--- src/rtl/issue_scoreboard_if.sv ---
// Decode-to-scoreboard interface: decoded control fields in, issue decision
// and write-back schedule out.
interface issue_scoreboard_if;
  logic        id_valid;
  logic [4:0]  id_rs1;
  logic [4:0]  id_rs2;
  logic [4:0]  id_rd;
  logic        id_writereg;
  logic        id_selimregb;
  logic        id_readmem;
  logic        id_writemem;
  logic        id_mul;

  logic        issue;
  logic        stall;
  logic        wb_valid;
  logic [4:0]  wb_rd;
  logic [1:0]  wb_unit;
  logic        busy;
  logic [15:0] stall_count;

  modport master (
    output id_valid, id_rs1, id_rs2, id_rd, id_writereg, id_selimregb,
           id_readmem, id_writemem, id_mul,
    input  issue, stall, wb_valid, wb_rd, wb_unit, busy, stall_count
  );

  modport slave (
    input  id_valid, id_rs1, id_rs2, id_rd, id_writereg, id_selimregb,
           id_readmem, id_writemem, id_mul,
    output issue, stall, wb_valid, wb_rd, wb_unit, busy, stall_count
  );
endinterface

--- src/rtl/issue_scoreboard.sv ---
// In-order issue scoreboard: stalls decode on RAW/WAW hazards and on
// write-back port collisions between fixed-latency units.
module issue_scoreboard #(
  parameter int unsigned ALU_LAT = 1,
  parameter int unsigned MEM_LAT = 3,
  parameter int unsigned MUL_LAT = 4
) (
  input  logic            clock,
  input  logic            reset,
  issue_scoreboard_if.slave sb
);

  localparam logic [1:0] UNIT_ALU = 2'b00;
  localparam logic [1:0] UNIT_MEM = 2'b01;
  localparam logic [1:0] UNIT_MUL = 2'b10;

  typedef struct packed {
    logic       valid;
    logic [4:0] rd;
    logic [1:0] unit;
  } slot_t;

  slot_t       slot_q     [8];
  slot_t       slot_d     [8];
  slot_t       slot_shift [8];
  logic [31:0] pending_q, pending_d;
  logic [15:0] stall_count_q, stall_count_d;

  logic [3:0]  lat;
  logic [1:0]  unit;
  logic        producer;
  logic [8:0]  slot_busy;
  logic [31:0] wb_mask;
  logic [31:0] pending_eff;
  logic        raw, waw, port;
  logic        issue, stall;

  always_comb begin
    lat  = 4'(ALU_LAT);
    unit = UNIT_ALU;
    if (sb.id_readmem) begin
      lat  = 4'(MEM_LAT);
      unit = UNIT_MEM;
    end else if (sb.id_mul) begin
      lat  = 4'(MUL_LAT);
      unit = UNIT_MUL;
    end
  end

  assign producer = sb.id_writereg & (sb.id_rd != 5'd0) & ~sb.id_writemem;

  genvar gi;
  generate
    for (gi = 0; gi < 8; gi++) begin : g_slot
      assign slot_busy[gi] = slot_q[gi].valid;
      if (gi < 7) begin : g_shift
        assign slot_shift[gi] = slot_q[gi+1];
      end else begin : g_tail
        assign slot_shift[gi] = '0;
      end
    end
  endgenerate
  // Slot 8 does not exist; a latency of 8 can never collide.
  assign slot_busy[8] = 1'b0;

  // The register being written back this cycle is already readable downstream.
  assign wb_mask     = slot_q[0].valid ? (32'd1 << slot_q[0].rd) : 32'd0;
  assign pending_eff = pending_q & ~wb_mask;

  assign raw   = pending_eff[sb.id_rs1] | (~sb.id_selimregb & pending_eff[sb.id_rs2]);
  assign waw   = producer & pending_eff[sb.id_rd];
  assign port  = producer & slot_busy[lat];
  assign issue = sb.id_valid & ~reset & ~(raw | waw | port);
  assign stall = sb.id_valid & ~issue;

  always_comb begin
    slot_d        = slot_shift;
    pending_d     = pending_q;
    stall_count_d = stall_count_q;
    if (slot_q[0].valid) pending_d[slot_q[0].rd] = 1'b0;
    // Set after clear so a same-edge reissue of the retiring register wins.
    if (issue & producer) begin
      slot_d[3'(lat - 4'd1)] = {1'b1, sb.id_rd, unit};
      pending_d[sb.id_rd]    = 1'b1;
    end
    pending_d[0] = 1'b0;
    if (stall && (stall_count_q != 16'hFFFF)) stall_count_d = stall_count_q + 16'd1;
  end

  always_ff @(posedge clock) begin
    if (reset) begin
      for (int k = 0; k < 8; k++) slot_q[k] <= '0;
      pending_q     <= '0;
      stall_count_q <= '0;
    end else begin
      slot_q        <= slot_d;
      pending_q     <= pending_d;
      stall_count_q <= stall_count_d;
    end
  end

  assign sb.issue       = issue;
  assign sb.stall       = stall;
  assign sb.wb_valid    = slot_q[0].valid;
  assign sb.wb_rd       = slot_q[0].rd;
  assign sb.wb_unit     = slot_q[0].unit;
  assign sb.busy        = |slot_busy[7:0];
  assign sb.stall_count = stall_count_q;

endmodule

--- src/flat_wrapper.sv ---
// flat-port wrapper written by rule: the top's interface ports become plain ports
module issue_scoreboard_flat 
#(
  parameter int unsigned ALU_LAT = 1,
  parameter int unsigned MEM_LAT = 3,
  parameter int unsigned MUL_LAT = 4
)
  (clock, reset, sb_id_valid, sb_id_rs1, sb_id_rs2, sb_id_rd, sb_id_writereg, sb_id_selimregb, sb_id_readmem, sb_id_writemem, sb_id_mul, sb_issue, sb_stall, sb_wb_valid, sb_wb_rd, sb_wb_unit, sb_busy, sb_stall_count);
  issue_scoreboard_if sb_i ();
  input  logic clock;
  input  logic reset;
  input wire logic [$bits(sb_i.id_valid)-1:0] sb_id_valid;
  input wire logic [$bits(sb_i.id_rs1)-1:0] sb_id_rs1;
  input wire logic [$bits(sb_i.id_rs2)-1:0] sb_id_rs2;
  input wire logic [$bits(sb_i.id_rd)-1:0] sb_id_rd;
  input wire logic [$bits(sb_i.id_writereg)-1:0] sb_id_writereg;
  input wire logic [$bits(sb_i.id_selimregb)-1:0] sb_id_selimregb;
  input wire logic [$bits(sb_i.id_readmem)-1:0] sb_id_readmem;
  input wire logic [$bits(sb_i.id_writemem)-1:0] sb_id_writemem;
  input wire logic [$bits(sb_i.id_mul)-1:0] sb_id_mul;
  output wire logic [$bits(sb_i.issue)-1:0] sb_issue;
  output wire logic [$bits(sb_i.stall)-1:0] sb_stall;
  output wire logic [$bits(sb_i.wb_valid)-1:0] sb_wb_valid;
  output wire logic [$bits(sb_i.wb_rd)-1:0] sb_wb_rd;
  output wire logic [$bits(sb_i.wb_unit)-1:0] sb_wb_unit;
  output wire logic [$bits(sb_i.busy)-1:0] sb_busy;
  output wire logic [$bits(sb_i.stall_count)-1:0] sb_stall_count;
  assign sb_i.id_valid = sb_id_valid;
  assign sb_i.id_rs1 = sb_id_rs1;
  assign sb_i.id_rs2 = sb_id_rs2;
  assign sb_i.id_rd = sb_id_rd;
  assign sb_i.id_writereg = sb_id_writereg;
  assign sb_i.id_selimregb = sb_id_selimregb;
  assign sb_i.id_readmem = sb_id_readmem;
  assign sb_i.id_writemem = sb_id_writemem;
  assign sb_i.id_mul = sb_id_mul;
  assign sb_issue = sb_i.issue;
  assign sb_stall = sb_i.stall;
  assign sb_wb_valid = sb_i.wb_valid;
  assign sb_wb_rd = sb_i.wb_rd;
  assign sb_wb_unit = sb_i.wb_unit;
  assign sb_busy = sb_i.busy;
  assign sb_stall_count = sb_i.stall_count;
  issue_scoreboard #(.ALU_LAT(ALU_LAT), .MEM_LAT(MEM_LAT), .MUL_LAT(MUL_LAT)) u_core (.clock(clock), .reset(reset), .sb(sb_i));
endmodule
--- config.mk ---
export PLATFORM = asap7
export DESIGN_NAME = issue_scoreboard_flat
export DESIGN_NICKNAME = d
export VERILOG_FILES = /design/src/rtl/issue_scoreboard_if.sv /design/src/rtl/issue_scoreboard.sv /design/src/flat_wrapper.sv
export SDC_FILE = /design/constraint.sdc
export NUM_CORES = 1
export LEC_CHECK = 0
export BUFFER_PORTS_ARGS = -buffer_cell BUFx2_ASAP7_75t_R
export CORE_ASPECT_RATIO = 0.75
export CORE_MARGIN = 1
export CORE_UTILIZATION = 51
export CORNER = WC
export DETAILED_ROUTE_END_ITERATION = 6
export PLACE_DENSITY = 0.74
export SYNTH_ARGS = -nofsm -noshare
export SYNTH_HDL_FRONTEND = slang
export SYNTH_SLANG_ARGS = --single-unit
--- constraint.sdc ---
# times in ps, capacitances in fF
create_clock -name clock -period 630 [get_ports clock]
set_clock_uncertainty 5 [all_clocks]
set_input_delay 31.5 -clock clock [delete_from_list [all_inputs] [get_ports clock]]
set_output_delay 31.5 -clock clock [all_outputs]
set_load 0.5 [all_outputs]
# Word-level counts from Yosys, hierarchy flattened

Index checks and enable logic that the tools add are counted.

Add/sub/neg operators: 2
Order comparisons: 9
Equality and inequality tests: 1
Shift operators: 1
Multiplexer cells: 23
Bitwise operators: 24
Reduce and logical (&&, ||, !) cells: 7

Operators by type and width:

| cell                                                        | number |
|---|---|
| two-way mux 32 bit                                          | 3 |
| AND 32 bit                                                  | 2 |
| bitwise mux 64 bit                                          | 1 |
| two-way mux 64 bit                                          | 1 |
| NOT 32 bit                                                  | 2 |
| OR 32 bit                                                   | 1 |
| << shifter 1 x 5 -> 32 bit (first input constant)           | 1 |
| demux 8 bit (select 3 bit)                                  | 1 |
| less-than comparator 5 x 6 -> 1 bit (second input constant) | 4 |
| adder 16 x 1 -> 16 bit (second input constant)              | 1 |
| inequality test 16 bit (second input constant)              | 1 |
| binary-select mux 1 bit (select 5 bit)                      | 3 |
| demux 1 bit (select 5 bit)                                  | 2 |
| >= comparator 5 x 1 -> 1 bit (second input constant)        | 2 |
| AND 1 bit                                                   | 9 |
| two-way mux 8 bit                                           | 1 |
| OR reduction 8 bit                                          | 1 |
| two-way mux 1 bit                                           | 6 |
| two-way mux 3 bit                                           | 2 |
| NOT 1 bit                                                   | 6 |
| less-than comparator 3 x 5 -> 1 bit (second input constant) | 1 |
| nonzero test 5 bit                                          | 1 |
| binary-select mux 1 bit (select 4 bit)                      | 1 |
| >= comparator 4 bit (second input constant)                 | 1 |
| other kinds (7)                                             | 13 |

Bits in registers: 112
Bits of input ports: 23
Output and inout bits: 27

# Logic depth before layout (Yosys ltp)

Gate-level depths: netlist (run 1).

Depth in word-level cells: 15
Depth in mapped cells: 12

# Worst setup path before layout (run 1)

OpenSTA, ideal clock, no wires.

Path kind: register to register
Start point: register u_core.slot_q, in the netlist u_core.sb.wb_valid
End point: register u_core.slot_q, in the netlist u_core.sb.wb_rd[0]
Setup time: 28.5 ps
Arrival: 623.4 ps
Data required time: 596.5 ps
Slack: -26.9 ps
Cell stages (with the launch flop): 13
Buffers on the path: 3
Period minus slack after synthesis: 656.9 ps
Path through: DFFHQNx1 BUFx6f OR2x6 BUFx12f OR5x1 AO32x1 OA221x2 AOI22x1 AO221x2 AND4x2 BUFx6f AND4x1 AO21x2

Word-level cells in the longest chain between the ends: 13
Elaborated cells on any way between the ends: 21
Those cells by class: mux: 10; bitwise: 11

RTL lines:

| element                                 | line                   | source |
|---|---|---|
| from (decl)                             | issue_scoreboard.sv:23 | `slot_t slot_q [8];` |
| from (signal assigned)                  | issue_scoreboard.sv:96 | `slot_q <= slot_d;` |
| two-way mux 32 bit                      | issue_scoreboard.sv:67 | `assign wb_mask = slot_q[0].valid ? (32'd1 << slot_q[0].rd) : 32'd0;` |
| NOT 32 bit                              | issue_scoreboard.sv:68 | `assign pending_eff = pending_q & ~wb_mask;` |
| AND 32 bit                              | issue_scoreboard.sv:68 |  |
| binary-select mux 1 bit (select 5 bit)  | issue_scoreboard.sv:70 | `assign raw = pending_eff[sb.id_rs1] \| (~sb.id_selimregb & pending_eff[sb.id_rs2]);` |
| two-way mux 1 bit (implied by the code) | issue_scoreboard.sv:70 |  |
| AND 1 bit                               | issue_scoreboard.sv:70 |  |
| OR 1 bit                                | issue_scoreboard.sv:70 |  |
| OR 1 bit                                | issue_scoreboard.sv:73 | `assign issue = sb.id_valid & ~reset & ~(raw \| waw \| port);` |
| OR 1 bit *                              | issue_scoreboard.sv:73 |  |
| NOT 1 bit *                             | issue_scoreboard.sv:73 |  |
| AND 1 bit *                             | issue_scoreboard.sv:73 |  |
| AND 1 bit *                             | issue_scoreboard.sv:82 | `if (issue & producer) begin` |
| two-way mux 64 bit *                    | issue_scoreboard.sv:82 |  |

Every way passes the cells marked *; elsewhere a longest branch is shown, timed or not. The select of a mux whose other input is x is not followed.
A chain may end at the register's enable or synchronous reset.

# Worst setup path after layout (run 1)

Start point: register u_core.slot_q, in the netlist u_core.sb.wb_rd[0]
End point: output sb_stall

Word-level cells in the longest chain between the ends: 14
Elaborated cells on any way between the ends: 19
Those cells by class: shift: 1; mux: 7; bitwise: 11

RTL lines:

| element                                 | line                   | source |
|---|---|---|
| << shifter 1 x 5 -> 32 bit *            | issue_scoreboard.sv:67 |  |
| two-way mux 32 bit *                    | issue_scoreboard.sv:67 |  |
| NOT 32 bit *                            | issue_scoreboard.sv:68 |  |
| AND 32 bit *                            | issue_scoreboard.sv:68 |  |
| binary-select mux 1 bit (select 5 bit)  | issue_scoreboard.sv:70 |  |
| two-way mux 1 bit (implied by the code) | issue_scoreboard.sv:70 |  |
| AND 1 bit                               | issue_scoreboard.sv:70 |  |
| OR 1 bit                                | issue_scoreboard.sv:70 |  |
| OR 1 bit * (2 in series)                | issue_scoreboard.sv:73 |  |
| NOT 1 bit *                             | issue_scoreboard.sv:73 |  |
| AND 1 bit *                             | issue_scoreboard.sv:73 |  |
| NOT 1 bit *                             | issue_scoreboard.sv:74 | `assign stall = sb.id_valid & ~issue;` |
| AND 1 bit *                             | issue_scoreboard.sv:74 |  |
| to (decl)                               | flat_wrapper.sv:22     | `output wire logic [$bits(sb_i.stall)-1:0] sb_stall;` |

Marked as above.

==> results_dict.tcl, run 1 <==
set metrics [dict create \
    critPathMostFrequentCell "BUFx3_ASAP7_75t_R" \
    detailedPlace.worstSlack_ps -42.66 \
    power.density_nw_per_um2 2544 \
    drt_iter0_drcs 331 \
    ys_dominant_reg_cell "DFFHQNx1_ASAP7_75t_R" \
    count_leader_synth "DFFHQNx1_ASAP7_75t_R" \
    ys_seq_area_share_pct 28.84 \
    report.power.total_uw 233.9 \
    h-tree-depth 3 \
    leakage_uw 1.278 \
    post_route_cells_drive_above_1_share_pct 43.13 \
    io_buffer_count 49 \
    report.final.hold_viol_count 0 \
    post-route-period-util_pct 114.9 \
    area.sequential_um2 22.45 \
    global_route.overflow_total 0 \
    gp_congestion 0.6496 \
    start_util_pct 52.06 \
    maxSlewHeadroom_pct 20.16 \
    num_antenna_cells 0 \
    area_taken_by_multi_input_logic_gates_um2 48.11 \
    numnets_final 798 \
    violations "negative setup slack" \
    worst_slew_pin_slew_ps 255.5 \
    postRouteAntennaNets 0 \
    filler_cell_count 741 \
    wl_per_instance_um 2.503 \
    synth_area_leaders "DFFHQNx1_ASAP7_75t_R 29%, AO21x1_ASAP7_75t_R 5.3%, AND3x1_ASAP7_75t_R 4.9%, NOR2x1_ASAP7_75t_R 4.9%, AND2x2_ASAP7_75t_R 4.8%" \
    dr_total_vias 6999 \
    final.hold.worst_slack_ps 6.034 \
    synth-seq-cells 77 \
    hold_class "input pin to register" \
    period_needed_ps 723.9 \
    gr-usage-all-layers_pct 12.37 \
    clkSlewWorstSetupHoldPaths_ps 41 \
    synth_top_cell_area_share_pct 28.84 \
    ys_types 48 \
    setup_viol 69 \
    worstSetupPathType "register to primary output" \
    run_status "complete, but fails checks" \
    worstHoldPathCells 3 \
    drc_errors 0 \
    yosysWarnings 1 \
    cts.root.buffer_cell "BUFx4_ASAP7_75t_R" \
    die-width_um 16.27 \
    grt_pass1_wl_um 3197 \
    post_synthesis_cell_area_um2 77.86 \
    crit_path_cell_trace "BUFx6f -> BUFx3 -> OR5x2 -> AO33x2 -> AOI22x1 -> AND5x1 -> BUFx3 -> AOI21x1 -> OR3x2 -> AND2x2 -> BUFx3" \
    floorplan.die_area_um2 206.6 \
    num_rows 39 \
    grt_setup_unrepaired "yes" \
    cts_tree "done" \
    vdd.ir_drop.worst_v 0.001578 \
    numCtsBuffers 9 \
    dp_hpwl_um 1599 \
    worstSetupStartpointType "register" \
    syn-instance-count 651 \
    maximum_fanout_along_the_worst_path 8 \
    area_growth_syn_to_layout_pct 18.11 \
    ctsLongestPathBuffers 2 \
    crit_path_largest_cell_delay_ps 96 \
    r2r_cells 11 \
    insertion_delay_ps 97 \
    detail_route.first_pass.iterations 4 \
    netlist_top_cells_count "77 x DFFHQNx1_ASAP7_75t_R, 72 x INVx1_ASAP7_75t_R, 47 x AO21x1_ASAP7_75t_R" \
    cp_slowest_cell "OR5x2_ASAP7_75t_R" \
    cap_violations 0 \
    clock_sink_count 77 \
    maxSlewViolCount 0 \
    fmax_mhz 1381 \
    synth_top_cell_by_area "DFFHQNx1_ASAP7_75t_R" \
    cell_count_after_placement 811 \
    largest_net_degree_at_the_start_of_global_routing 47 \
    die_h_um 12.70 \
    grt_pass1_vias 5961 \
    worst_slack_ps -93.88 \
    synth-async-reset-ratio_pct 0 \
    critPathArrivalTime_ps 687 \
    fp.coreArea_um2 149.5 \
    postSynthAreaPerCell_um2 0.1196 \
    post_layout_nonfiller_instances 857 \
    worstSetupEndpointType "primary output" \
    setup_tns_ps -3862 \
    cp.required_ps 594 \
    synthesized_nets 674 \
    routed_wirelength_um 2145 \
    io_pins 50 \
    route.detailed.vias_per_inst 8.167 \
]
-- kinds of logic after synthesis --
logic type	Yosys count	share of synthesized area (%)
simple gates	282	35.17
compound gates	159	24.91
xor+xnor	2	0.4120
flops	77	28.84
buf+inv	131	10.67
-- path summary, 6_finish.rpt --
kind | end | slack (ps) | from
max reg2reg | u_core.pending_q[23] | -71 | u_core.sb.wb_valid
min | u_core.slot_q[36] | 6 | sb_id_rd[2]
min reg2reg | u_core.slot_q[49] | 65 | u_core.slot_q[41]
max | sb_stall | -94 | u_core.sb.wb_rd[0]
-- repair_timing --
action,CTS,global route
hold buffers,10,3
gates cloned,1,1
pin swaps,44,9
setup buffers,9,8
endpoints found under the setup margin,65,69
endpoints found under the hold margin,10,3
gates resized for setup,32,8
-- layer usage --
metal	routed length [µm]	global-route usage, %	up-vias
M1	-	-	2577
M2	758	30.37	3619
M3	921	21.65	726
M4	423	6.787	77
M5	42	2.081	0
M6	0	0	0
M7	0	0	-
-- cells in the final DEF (no fill, tap or decap), drive strengths merged, types with 3 or more instances in the layout --
master / count
AOI21: 8
OR4: 17
DFFHQN: 77
AO31: 4
AO32: 12
BUF: 177
AO22: 12
AND2: 50
NOR2: 44
AOI22: 4
NAND3: 3
INV: 79
AOI211: 6
AO221: 10
OR5: 9
AND3: 44
OR2: 13
OAI21: 7
AND4: 21
OR3: 34
OA211: 12
AND5: 16
OA21: 11
NAND2: 25
NOR3: 7
OA31: 6
AO21: 60
-- power breakdown --
| part | switching [µW] | internal (µW) | total (µW) |
|---|---|---|---|
| Combinational | 21.0 | 16.2 | 38.3 |
| Clock | 44.4 | 36.7 | 81.1 |
| Sequential | 0.360 | 114 | 115 |
| Total | 65.8 | 167 | 234 |
-- state kept, by name (all words and copies together), names as in the netlist --
signal / cells
u_core.pending_q: 31
u_core.slot_q: 19
u_core.slot_busy: 3
u_core.sb.wb_valid: 1
u_core.sb.wb_unit: 2
u_core.sb.wb_rd: 5
u_core.sb.stall_count: 16
-- critical path: cells and delay by family (launching register included) --
family / cells / cell delay [ps]
AO/OA/AOI/OAI: 3 / 109
flip-flops: 1 / 86
AND/OR/NAND/NOR: 4 / 261
buffers and inverters: 4 / 132
-- through the flow --
| stage | util (%) | instance area (µm²) |
|---|---|---|
| 2_1_floorplan | - | 78.09 |
| 3_3_place_gp | 57.49 | 85.98 |
| 3_5_place_dp | 57.49 | 85.98 |
| 4_1_cts | 60.62 | 90.66 |
| 5_1_grt | 61.49 | 91.96 |
| 6_report | 61.49 | 91.96 |
-- cell type report --
type	instances	share of cell area [%]
timing repair buffer	167	14.87
clock buffer	10	1.475
tap	78	2.473
inverter	75	3.663
sequential	77	24.42
clock inverter	5	0.7769
multi-input combinational	445	52.32
Power figures use the tool's default switching activity.
==> run 2: changes to the inputs <==
- CTS_CLUSTER_SIZE: unset -> 30
- PLACE_DENSITY: 0.74 -> unset
- PLACE_DENSITY_LB_ADDON: unset -> 0.1
==> results_dict.tcl, run 2 (synthesis results as in run 1) <==
set metrics [dict create \
    run_status "complete, but fails checks" \
    violations "negative setup slack" \
    report.power.total_uw 259.5 \
    maxSlewViolCount 0 \
    detailedPlace.worstSlack_ps -54.14 \
    largest_register "u_core.pending_q" \
    io_buffer_count 49 \
    global_route.overflow_total 0 \
    grt_pass1_wl_um 3265 \
    maximum_fanout_along_the_worst_path 6 \
    dr_total_vias 6879 \
    critPathArrivalTime_ps 696 \
    detail_route.first_pass.iterations 4 \
    post_layout_nonfiller_instances 845 \
    largest_net_degree_at_the_start_of_global_routing 47 \
    worstSetupEndpointType "primary output" \
    power.density_nw_per_um2 2829 \
    area_taken_by_multi_input_logic_gates_um2 47.97 \
    cell_count_after_placement 805 \
    crit_family "compound AO/OA/AOI/OAI gates" \
    die-width_um 16.27 \
    grt_pass1_vias 6033 \
    dp_hpwl_um 1635 \
    post-route-cell-area_um2 91.71 \
    maxSlewHeadroom_pct 17.19 \
    area.sequential_um2 22.45 \
    start_util_pct 52.06 \
    num_antenna_cells 0 \
    clkSlewWorstSetupHoldPaths_ps 40 \
    cts_tree "done" \
    postRouteAntennaNets 0 \
    setup_tns_ps -3897 \
    numnets_final 785 \
    gr-usage-all-layers_pct 12.72 \
    detailed_place.area_um2 85.79 \
    area_growth_syn_to_layout_pct 17.79 \
    layout.cells.most_common "BUFx2_ASAP7_75t_R" \
    cp.required_ps 594 \
    post_route_cells_drive_above_1_share_pct 42.37 \
    worst_slew_pin_slew_ps 265.0 \
    filler_cell_count 817 \
    vdd.ir_drop.worst_v 0.001640 \
    routed_wirelength_um 2177 \
    cap_violations 0 \
    setup_viol 69 \
    drt_iter0_drcs 225 \
    fp.coreArea_um2 149.5 \
    largest_register_ffs 31 \
    h-tree-depth 3 \
    hold_class "input pin to register" \
    wl_per_instance_um 2.576 \
    grt_setup_unrepaired "yes" \
    ctsLongestPathBuffers 2 \
    post-route-period-util_pct 116.3 \
    gp_congestion 0.6758 \
    crit_path_cell_trace "BUFx3 -> OR4x2 -> OA31x2 -> AO222x2 -> OA211x2 -> OA22x2 -> OA31x2 -> OR3x1 -> AND2x2 -> BUFx3" \
    layout.cells.most_common_list "112 x BUFx2_ASAP7_75t_R, 77 x DFFHQNx1_ASAP7_75t_R, 69 x INVx1_ASAP7_75t_R" \
    worstSetupStartpointType "register" \
    num_rows 39 \
    die_h_um 12.70 \
    insertion_delay_ps 98 \
    worst_slack_ps -102.5 \
    numCtsBuffers 9 \
    io_pins 50 \
    report.final.hold_viol_count 0 \
    drc_errors 0 \
    leakage_uw 1.279 \
    fmax_mhz 1365 \
    cp_slowest_cell "DFFHQNx1_ASAP7_75t_R" \
    period_needed_ps 732.5 \
    crit_path_largest_cell_delay_ps 102 \
    floorplan.die_area_um2 206.6 \
    route.detailed.vias_per_inst 8.141 \
    worstPathBufferInverterCount 2 \
    worstSetupPathType "register to primary output" \
    clock_sink_count 77 \
    cts.root.buffer_cell "BUFx4_ASAP7_75t_R" \
]
[run 2: through the flow]
step	utilization [%]	hold slack, ps
after floorplan	-	37.55
after detailed placement	57.37	67.17
after global routing	61.32	1.559
after global placement	57.37	67.48
after CTS	61.07	2.810
final	61.32	5.660
[run 2: area by class of cell]
type                            count  area share [%]
Sequential cell                    77           24.48
Clock buffer                       13           2.560
Multi-Input combinational cell    444           52.31
Clock inverter                      3          0.5405
Tap cell                           78           2.480
Inverter                           75           3.672
Timing Repair Buffer              155           13.96
[run 2: worst paths after layout]
check,start,to,slack [ps],cells past startpoint
setup / recovery,u_core.sb.wb_valid,sb_stall,-102,10
hold reg to reg,u_core.slot_q[43],u_core.slot_q[51],68,1
setup reg to reg,u_core.sb.wb_rd[2],u_core.pending_q[7],-76,13
hold / removal,sb_id_writereg,u_core.slot_q[40],6,4
[run 2: repair_timing]
action | 4_1_cts | 5_1_grt
hold buffers | 10 | 2
cloned | 2 | 0
setup buffers | 8 | 3
pin swaps | 39 | 12
endpoints found under the setup margin | 67 | 69
hold endpoints to repair | 11 | 2
resized for setup | 30 | 8
[run 2: worst reg2reg max path, stage delays in order, from the launching register on]
cell and delay, ps:
DFFHQNx1_ASAP7_75t_R 113, BUFx3_ASAP7_75t_R 53, NAND2x2_ASAP7_75t_R 24, OR4x1_ASAP7_75t_R 77
BUFx3_ASAP7_75t_R 41, AO221x1_ASAP7_75t_R 50, AND4x2_ASAP7_75t_R 35, BUFx3_ASAP7_75t_R 30
OAI22x1_ASAP7_75t_R 19, AO31x2_ASAP7_75t_R 53, AND4x2_ASAP7_75t_R 69, BUFx6f_ASAP7_75t_R 38
AND2x4_ASAP7_75t_R 43, AO21x2_ASAP7_75t_R 38
[run 2: routing by layer]
layer / GRT usage (%) / wire length, µm
M6: 0 / 1
M3: 22.10 / 926
M5: 1.724 / 33
M4: 6.122 / 367
M7: 0 / 0
M2: 32.61 / 849
[run 2: where the power goes]
group | leakage (µW) | switching [µW] | internal (µW)
Sequential | 0.193 | 0.367 | 114
Combinational | 1.03 | 20.7 | 15.7
Clock | 0.0512 | 45.5 | 62.0
